**config.mk**
```make
export PLATFORM = asap7
export DESIGN_NAME = sel_mem_arb
export DESIGN_NICKNAME = d
export VERILOG_FILES = /design/src/rtl/sel_mem_arb.sv
export SDC_FILE = /design/constraint.sdc
export NUM_CORES = 1
export LEC_CHECK = 0
export ABC_CLOCK_PERIOD_IN_PS = 230
export CAP_MARGIN = 20
export CORE_MARGIN = 1
export CORE_UTILIZATION = 40
export CORNER = BC
export DETAILED_ROUTE_END_ITERATION = 8
export DONT_BUFFER_PORTS = 1
export PLACE_DENSITY = 0.55
export SYNTH_ARGS = -nofsm -noshare
export SYNTH_HDL_FRONTEND = slang
export SYNTH_SLANG_ARGS = --single-unit
```
**constraint.sdc**
```tcl
# times in ps, capacitances in fF
create_clock -name clk -period 230 [get_ports clk]
set_input_delay 46 -clock clk [delete_from_list [all_inputs] [get_ports clk]]
set_output_delay 46 -clock clk [all_outputs]
set_load 2 [all_outputs]
```
**src/rtl/sel_mem_arb.sv**
```systemverilog
// sel_mem_arb: round-robin arbiter that loads the winner's bank id into the
// shared sel_mem register, lets it settle for a cycle, then grants the bank
// for a bounded burst. All outputs come straight from flops.
module sel_mem_arb #(
  parameter int NUM_REQ   = 3,
  parameter int MAX_BURST = 16
) (
  input  logic                   clk,
  input  logic                   rst_n,
  input  logic [NUM_REQ-1:0]     req,
  input  logic [4*NUM_REQ-1:0]   bank_id,
  output logic [NUM_REQ-1:0]     gnt,
  output logic                   sel_en,
  output logic [3:0]             sel_data,
  output logic                   busy
);

  localparam int IW = (NUM_REQ > 1) ? $clog2(NUM_REQ) : 1;
  localparam int CW = $clog2(MAX_BURST + 1);

  typedef enum logic [1:0] {
    S_IDLE,
    S_LOAD,
    S_SETTLE,
    S_ACTIVE
  } state_t;

  state_t               r_state;
  state_t               w_next;
  logic [IW-1:0]        r_ptr;
  logic [IW-1:0]        r_win;
  logic [CW-1:0]        r_cnt;
  logic [NUM_REQ-1:0]   r_gnt;
  logic                 r_sel_en;
  logic [3:0]           r_sel_data;
  logic                 r_busy;

  logic                 w_found;
  logic [IW-1:0]        w_pick;
  logic [IW-1:0]        w_idx;
  logic [3:0]           w_bank;
  logic                 w_win_req;
  logic                 w_last;
  logic                 w_to_idle;
  logic [IW-1:0]        w_ptr_next;
  logic [NUM_REQ-1:0]   w_win_onehot;

  // Round-robin scan: walk offsets from the highest down so the requester
  // closest to r_ptr is the last one written and therefore wins.
  always_comb begin
    // NOTE: every signal gets a default before any branch so no latch is inferred.
    w_found = 1'b0;
    w_pick  = '0;
    w_idx   = '0;
    w_bank  = '0;
    for (int k = NUM_REQ - 1; k >= 0; k--) begin
      int s;
      s = int'(r_ptr) + k;
      if (s >= NUM_REQ) s = s - NUM_REQ;
      w_idx = IW'(s);
      if (req[w_idx]) begin
        w_found = 1'b1;
        w_pick  = w_idx;
        w_bank  = bank_id[{w_idx, 2'b00} +: 4];
      end
    end
  end

  assign w_win_req    = req[r_win];
  assign w_last       = (r_cnt == CW'(MAX_BURST - 1));
  assign w_ptr_next   = (r_win == IW'(NUM_REQ - 1)) ? '0 : r_win + IW'(1);
  assign w_win_onehot = {{(NUM_REQ-1){1'b0}}, 1'b1} << r_win;
  assign w_to_idle    = (r_state != S_IDLE) && (w_next == S_IDLE);

  // Next-state logic: dropping the winner's request aborts from any busy state.
  always_comb begin
    w_next = r_state;
    unique case (r_state)
      S_IDLE:   if (w_found) w_next = S_LOAD;
      S_LOAD:   w_next = w_win_req ? S_SETTLE : S_IDLE;
      S_SETTLE: w_next = w_win_req ? S_ACTIVE : S_IDLE;
      S_ACTIVE: if (!w_win_req || w_last) w_next = S_IDLE;
      default:  w_next = S_IDLE;
    endcase
  end

  // State register.
  always_ff @(posedge clk or negedge rst_n) begin
    // NOTE: sequential state uses non-blocking assignments so every flop samples pre-edge values.
    if (!rst_n) r_state <= S_IDLE;
    else        r_state <= w_next;
  end

  // Arbitration capture, pointer/counter upkeep, and registered outputs
  // decoded from the state being entered.
  always_ff @(posedge clk or negedge rst_n) begin
    if (!rst_n) begin
      r_ptr      <= '0;
      r_win      <= '0;
      r_cnt      <= '0;
      r_gnt      <= '0;
      r_sel_en   <= 1'b0;
      r_sel_data <= '0;
      r_busy     <= 1'b0;
    end else begin
      if (r_state == S_IDLE && w_found) begin
        r_win      <= w_pick;
        r_sel_data <= w_bank;
      end
      if (w_to_idle) begin
        r_ptr <= w_ptr_next;
        r_cnt <= '0;
      end else if (r_state == S_ACTIVE) begin
        r_cnt <= r_cnt + CW'(1);
      end
      r_sel_en <= (w_next == S_LOAD);
      r_busy   <= (w_next != S_IDLE);
      r_gnt    <= (w_next == S_ACTIVE) ? w_win_onehot : '0;
    end
  end

  assign gnt      = r_gnt;
  assign sel_en   = r_sel_en;
  assign sel_data = r_sel_data;
  assign busy     = r_busy;

endmodule
```
Yosys cells after proc, flatten, opt, wreduce, memory -nomap -nowiden
Cells that the tools add are included.

Output and inout port bits: 9. Input port bits: 17. Flip-flop bits (word level): 20. Word-level logic and storage cells: 71.

Shifts and indexed selects: 4. Mux-type cells: 29. Magnitude comparators: 7. Reductions and logical operators: 9. Add/sub/neg operators: 7. Equal/unequal tests: 7.

Operator list (number): 12-bit by 5-bit variable part select with 4-bit output (3); 2-bit two-way mux (11); 2-bit by 3-bit < comparator with 1-bit output (second input constant) (4); 4-bit two-way mux (3); 5-bit two-way mux (2); 1-bit binary-select mux with 2-bit select (4); 2-bit == test (second input constant) (4); 2-bit one-hot mux with 4 select lines (1); 1-bit two-way mux (7); 3-bit by 2-bit greater-or-equal comparator with 1-bit output (second input constant) (2); 2-bit nonzero test (3); 2-bit subtractor (second input constant) (3); 5-bit by 1-bit adder with 5-bit output (second input constant) (1); 5-bit by 4-bit == test with 1-bit output (second input constant) (1); 2-bit by 1-bit == test with 1-bit output (second input constant) (2); 2-bit zero test (2); 2-bit by 1-bit adder with 3-bit output (second input constant) (1); 2-bit by 2-bit adder with 3-bit output (second input constant) (1); 3-bit two-way mux (1); 1-bit by 2-bit left shift with 3-bit output (first input constant) (1); 2-bit by 1-bit adder with 2-bit output (second input constant) (1); 2-bit greater-or-equal comparator (second input constant) (1); 1-bit logical AND (2); 1-bit zero test (1); 1-bit logical OR (1).

Logic depth before layout (Yosys ltp)
Gate-level depths: netlist of run 1.

Depth after elaboration: 13. Mapped depth: 8. Depth with buffers taken out: 6.

Least setup slack after synthesis of run 1
No wires, ideal clock.

Path kind: reg-to-reg. Start: register r_ptr[0]. End: register r_sel_data[1], in the netlist sel_data[1]. Period minus slack after synthesis: 192.3 ps. Library setup time: 15.3 ps. Path slack: 37.7 ps. Arrival: 177.0 ps. Stages on the path, launching flop included: 8. Buffers on the path: 1. Required time: 214.7 ps. Cells stage by stage: DFFASRHQNx1 > INVx1 > BUFx2 > AO21x1 > NAND2x1 > AO21x1 > OA211x2 > OAI22x1.

Longest elaborated chain between the ends: 9. Elaborated cells between the ends (all ways): 27. Classes of those cells: add/sub (5); order compare (3); shift (3); mux (15); reduce/logical (1).

Ends and longest elaborated chain: start, declared (RTL line 30) `logic [IW-1:0] r_ptr;`; start signal, assigned (RTL line 111) `r_ptr <= w_ptr_next;`; parallel branches: the longest is 9 deep, another holds 2-bit by 2-bit adder with 3-bit output; end signal, assigned (RTL line 108) `r_sel_data <= w_bank;`; end, declared (RTL line 35) `logic [3:0] r_sel_data;`.

Parallel ways; which one is timed is not known. The select of a mux whose other input is x is not followed. A chain may end at the register's enable or synchronous reset.

Final worst setup path of run 1
Same ends and word-level chain as after synthesis.

==> results of run 1 <==
report_power, final:
part | switching [mW] | internal [mW]
combinational | 0.322 | 0.271
sequential | 0.0501 | 0.180
clock | 0.0381 | 0.0179
total | 0.410 | 0.469
stage by stage:
step                      instances  utilization
final                           246        0.468
after global routing            246        0.468
after detailed placement        242        0.462
after global placement          242        0.462
after floorplan                 195            -
after CTS                       246        0.468
per-layer routing:
metal / wire length, um / global-route usage
M7: 0 / 0
M6: 0 / 0
M5: 22 / 0.0299
M4: 28 / 0.0155
M3: 197 / 0.119
M2: 143 / 0.119
kinds of logic after synthesis:
kind of cell,count (synthesis)
other,1
AND/OR/NAND/NOR,60
buffers and inverters,30
AO/OA/AOI/OAI,63
XOR/XNOR,2
flip-flops,20
worst min path at each step:
| stage | start | to | cells after the start |
|---|---|---|---|
| after floorplan | rst_n | busy | 0 |
| after global routing | req[1] | r_win[0] | 1 |
| after detailed placement | rst_n | gnt[1] | 0 |
| final | req[1] | r_win[0] | 1 |
| after global placement | rst_n | gnt[1] | 0 |
| after CTS | req[1] | r_win[0] | 1 |
final cells by class:
| type | count | area, um^2 |
|---|---|---|
| tap | 52 | 1.52 |
| inverter | 21 | 0.991 |
| clock buffer | 3 | 0.219 |
| tie | 20 | 0.875 |
| timing repair buffer | 5 | 0.539 |
| multi-input combinational | 125 | 12.2 |
| sequential | 20 | 7.58 |
| fill | 281 | 27.3 |
state kept, by name, indices dropped and copies added, names as in the netlist:
| signal | count |
|---|---|
| gnt | 3 |
| r_state | 2 |
| r_ptr | 2 |
| busy | 1 |
| r_cnt | 5 |
| sel_en | 1 |
| sel_data | 4 |
| r_win | 2 |
placed cells by master (no fill, tap or decap), drive strengths merged:
| master | count |
|---|---|
| AO21 | 37 |
| INV | 21 |
| DFFASRHQN | 20 |
| TIEHI | 20 |
| NAND2 | 17 |
| AND2 | 13 |
| AND3 | 11 |
| AOI21 | 11 |
| BUF | 8 |
| OR4 | 6 |
| NOR2 | 6 |
| OA211 | 6 |
| OAI22 | 4 |
| OA21 | 3 |
| OR3 | 2 |
| OR2 | 2 |
| AND4 | 2 |
| OR5 | 1 |
| AO22 | 1 |
| XNOR2 | 1 |
| AO32 | 1 |
| XOR2 | 1 |
what timing repair did:
action / 4_1_cts / 5_1_grt
hold buffers: 1 / 0
endpoints found under the hold margin: 20 / 0
setup buffers: 0 / 0
==> impl_metrics.csv, run 1 <==
group,metric,value,unit
outcome,status,"completed",
hold_path,hold_path.class,"in -> reg",
finish,drive_above_1_share,0.206,
clocking,clock_path_buffers,2,
sta,fmax,4860,MHz
drt,first_iter_violations,23,
global_routing,grt-ovfl-total,0,
synthesis,synthTopCellsByCount,"35 x AO21x1, 20 x DFFASRHQNx1, 19 x INVx1",
synthesis,synth-main-ff-cell,"DFFASRHQNx1",
synthesis,synthesis.area,21.6,um^2
pwr,power_leakage,11.2,nW
floorplan,initial_utilization,0.423,
clocking,numCtsBuffers,3,
drt,wl,392,um
synthesis,synth_compound_area_frac,0.295,
synthesis,synth_warnings,1,
placed_design,dp_hpwl,316,um
critical_path,cpMaxStageDelayCell,"DFFASRHQNx1",
floorplan,num_io_pins,26,
sta,slew_headroom,0.804,
pwr,pwr_density_cell,36700,nW/um^2
pwr,max-vdd-ir-drop,5530,uV
critical_path,rr_startpoint,"r_ptr[0]",
critical_path,r2r_setup_slack,24,ps
drt,vias,1527,
critical_path,start_kind,"register",
synthesis,synth_simple_gate_area_frac,0.254,
clocking,cts_tree,"done",
synthesis,synthAdderAreaFrac,0,
clocking,cts_root_buf,"BUFx2",
synthesis,synth_seq_area_share,0.350,
clocking,h-tree-depth,1,
critical_path,cp_num_cells,6,
placed_design,portBuffers,0,
synthesis,yosysTopAreaCellShare,0.350,
sta,setup_viol_count_final,0,
drt,dr.pass1.iters,3,
drt,drcViolationCount,0,
finish,nets,213,
pwr,power,879,uW
sta,fin_setup_tns,0,ps
synthesis,synthXorXnorAreaFrac,0.0148,
critical_path,path_class,"reg -> reg",
finish,postLayoutCellArea,23.9,um^2
global_routing,grt_pass1_wl,661,um
critical_path,cp.required,251,ps
sta,fin_worst_skew,2.56,ps
sta,fin_crit,206,ps
synthesis,avgSynthCellArea,0.123,um^2
clocking,clock-sinks,20,
synthesis,synth_comb_area_leader,"compound AO/OA/AOI/OAI gates",
floorplan,placementRows,26,
run,maxCapViolations,0,
sta,worst_pin_slew,62.7,ps
placed_design,place_area,23.6,um^2
synthesis,ys_top_cells_by_area,"DFFASRHQNx1 35%, AO21x1 14%, NAND2x1 6.5%, AOI21x1 5.9%, AND2x2 5.3%",
drt,routed_via_density,6.21,
sta,grt_setup_unrepaired,"false",
critical_path,critical_path.max_fanout,20,
critical_path,r2r-end,"sel_data[1]",
critical_path,cp_slowest_stage_delay,61,ps
finish,diodes,0,
clocking,cts_resized,0,
synthesis,yosysMostFrequentCell,"AO21x1",
floorplan,dieHeight,9.35,um
sta,fin_ws,24.3,ps
sta,fin_crit_sh,0.894,
drt,avgRoutedWirePerCell,1.59,um
global_routing,grt_max_degree,28,
critical_path,setup.worst_path.end_class,"register",
synthesis,ys_types,30,
global_routing,grt_pass1_vias,1495,
critical_path,cp.arrival,227,ps
drt,postRouteAntennaNets,0,
clocking,clk_latency,33,ps
critical_path,path_cells,"BUFx6f > OR4x1 > AND4x1 > AO21x1 > OA211x2 > OAI22x1",
critical_path,reg2regPathDepth,6,
floorplan,die_x,9.35,um
critical_path,cp_top_family,"flip-flops",
placed_design,pre_cts_slack,29.2,ps
finish,synthToLayoutAreaGrowth,10.6,%
synthesis,ys_seq_elements,20,
placed_design,place_congestion,0.534,
sta,hold_viol,0,
synthesis,syn_inst,176,
critical_path,crit_end,"sel_data[1]",
clocking,path_clk_slew,23,ps
critical_path,crit_start,"r_ptr[0]",
floorplan,core-area,51.2,um^2
synthesis,async_reset_ff_frac,1.00,
synthesis,yosys.area.top_type,"DFFASRHQNx1",
global_routing,grt_use_total,0.0581,
sta,slew_viol_final,0,
sta,holdWs,12.6,ps
floorplan,die-area,87.5,um^2
critical_path,crit_buf_inv,1,
(Power assumes the default switching activity.)
==> inputs of run 2 (changes only) <==
Settings changed: ABC_AREA set to 1.
==> run 2 against run 1 <==
  * First-iteration DRC count is 87% lower
  * Clock power is 14% higher
  * Synthesized cell count is 20% higher
  * Power is 12% higher
  * Critical path depth is 2 higher
  * Global-route usage is 0.13 points lower
  * Register-to-register slack worse by 3 ps
  * Critical path type unchanged
  * Largest cell class unchanged
  * Highest routed layer unchanged
==> impl_metrics.csv, run 2 <==
group,metric,value,unit
sta,fmax,4800,MHz
drt,m2_length,169,um
critical_path,critical_path.max_fanout,9,
placed_design,pre_cts_slack,24.2,ps
synthesis,async_reset_ff_frac,1.00,
global_routing,grt_pass1_vias,1634,
sta,worst_pin_slew,64.3,ps
sta,slew_viol_final,0,
synthesis,ys_top_cells_by_area,"DFFASRHQNx1 29%, NOR2x1 14%, OAI21x1 9.5%, OAI22x1 6.8%, NAND2x1 6.4%",
drt,avgRoutedWirePerCell,1.43,um
critical_path,r2r_setup_slack,22,ps
sta,hold_viol,0,
critical_path,cp.required,252,ps
clocking,numCtsBuffers,3,
synthesis,ys_types,26,
clocking,clock_path_buffers,2,
placed_design,portBuffers,0,
placed_design,dp_hpwl,347,um
drt,first_iter_violations,3,
clocking,clk_latency,35,ps
run,maxCapViolations,0,
global_routing,grt_max_degree,21,
critical_path,rr_startpoint,"r_ptr[0]",
pwr,max-vdd-ir-drop,5670,uV
floorplan,initial_utilization,0.413,
clocking,clock-sinks,20,
critical_path,cp.arrival,231,ps
synthesis,yosys.area.top_type,"DFFASRHQNx1",
sta,slew_headroom,0.799,
synthesis,synth_warnings,1,
synthesis,synth-main-ff-cell,"DFFASRHQNx1",
pwr,internal-power,431,uW
clocking,cts_setup_buffers,0,
sta,fin_crit,208,ps
global_routing,grt_pass1_wl,740,um
pwr,seqPwrFrac,0.228,
hold_path,hold_path.class,"in -> async",
drt,routed_via_density,5.56,
drt,wl_m4,22,um
drt,wl_m3,211,um
clocking,h-tree-depth,1,
finish,final_common_cell,"NOR2x1",
clocking,path_clk_slew,27,ps
critical_path,r2r-end,"sel_data[0]",
drt,postRouteAntennaNets,0,
finish,nets,253,
clocking,cts_root_buf,"BUFx2",
synthesis,yosysTopAreaCellShare,0.293,
synthesis,syn_inst,211,
floorplan,dieHeight,10.0,um
sta,fin_crit_sh,0.905,
finish,layout_common_cells,"42 x NOR2x1, 37 x INVx1, 21 x OAI21x1",
finish,regMostFlops,"r_cnt",
finish,synthToLayoutAreaGrowth,11.5,%
sta,fin_setup_tns,0,ps
pwr,p_switching,556,uW
sta,fin_ws,21.8,ps
pwr,p_sw_frac,0.563,
critical_path,reg2regPathDepth,8,
synthesis,synth_seq_area_share,0.293,
sta,grt_setup_unrepaired,"false",
floorplan,placementRows,29,
placed_design,place_congestion,0.540,
sta,fin_worst_skew,2.87,ps
pwr,clkPwrFrac,0.065,
drt,vias,1630,
floorplan,num_io_pins,26,
clocking,cts_tree,"done",
outcome,status,"completed",
finish,largest_reg_flops,5,
global_routing,grt_use_total,0.0568,
pwr,pwr_density_cell,34300,nW/um^2
sta,setup_viol_count_final,0,
drt,dr.pass1.iters,2,
synthesis,avgSynthCellArea,0.123,um^2
critical_path,start_kind,"register",
synthesis,yosysMostFrequentCell,"NOR2x1",
synthesis,synthesis.area,25.9,um^2
floorplan,die_x,10.0,um
pwr,power_leakage,13.4,nW
global_routing,grt-ovfl-total,0,
synthesis,synthTopCellsByCount,"42 x NOR2x1, 37 x INVx1, 21 x OAI21x1",
drt,wl,420,um
synthesis,ys_seq_elements,20,
finish,drive_above_1_share,0.145,
drt,drcViolationCount,0,
floorplan,core-area,62.6,um^2
critical_path,setup.worst_path.end_class,"register",
critical_path,path_class,"reg -> reg",
floorplan,die-area,101,um^2
pwr,p_comb_frac,0.707,
finish,diodes,0,
==> run 2: cell type report <==
class | count | area [um^2]
tap | 58 | 1.69
clock inverter | 1 | 0.0729
sequential | 20 | 7.58
timing repair buffer | 7 | 0.598
tie | 20 | 0.875
clock buffer | 3 | 0.219
inverter | 40 | 1.85
fill | 354 | 33.8
multi-input combinational | 144 | 15.9
==> run 2: power by group through the flow <==
| stage | sequential [mW] | clock [mW] | combinational (mW) |
|---|---|---|---|
| after floorplan | 0.213 | 0 | 0.654 |
| after CTS | 0.225 | 0.0664 | 0.708 |
| final | 0.225 | 0.0638 | 0.699 |
| after global placement | 0.230 | 0 | 0.703 |
| after detailed placement | 0.229 | 0 | 0.703 |
| after global routing | 0.228 | 0.0708 | 0.739 |
==> run 2: logic make-up after synthesis <==
group	synth area share
buffers and inverters	0.0891
AOI/OAI and AO/OA	0.241
DFF	0.293
and+or+nand+nor	0.350
other	0.00169
xor gates and xnor gates	0.0248
==> run 2: how the worst max path moves through the flow <==
stage,start,to,cells past startpoint
after floorplan,r_ptr[1],sel_data[0],8
after global placement,r_ptr[0],sel_data[1],9
after detailed placement,r_ptr[0],sel_data[0],8
after CTS,r_ptr[0],sel_data[3],8
after global routing,r_ptr[1],sel_data[1],8
final,r_ptr[0],sel_data[0],8
==> run 2: repair_timing <==
item | 4_1_cts | 5_1_grt
hold buffers | 1 | 0
resized for setup | 0 | 0
hold endpoints to repair | 20 | 0
==> run 2: metal layers <==
metal  global-route usage  vias up  share of wire
M1                      -      694              -
M2                  0.123      869           0.40
M3                  0.117       51           0.50
M4                 0.0151       16          0.052
M5                 0.0196        0          0.040
M6                      0        0              0
M7                      0        -              0
==> run 2: through the flow <==
step                cell area [um^2]  power (mW)  std cells  hold WS (ps)  utilization
floorplan                       26.7       0.867        230          29.1            -
global placement                28.4       0.933        288          29.6        0.455
detailed placement              28.4       0.933        288          29.5        0.455
CTS                             28.8        1.00        293          16.0        0.460
global route                    28.8        1.04        293          14.8        0.460
finish                          28.8       0.988        293          16.2        0.460
==> run 2: worst max-delay path, cell delays in order (launching register included) <==
cell         delay (ps)
DFFASRHQNx1          58
INVx2                18
NOR2x1               18
NOR2x1               25
AOI211x1             17
BUFx3                26
OAI21x1               9
NOR2x1               12
OAI21x1               9
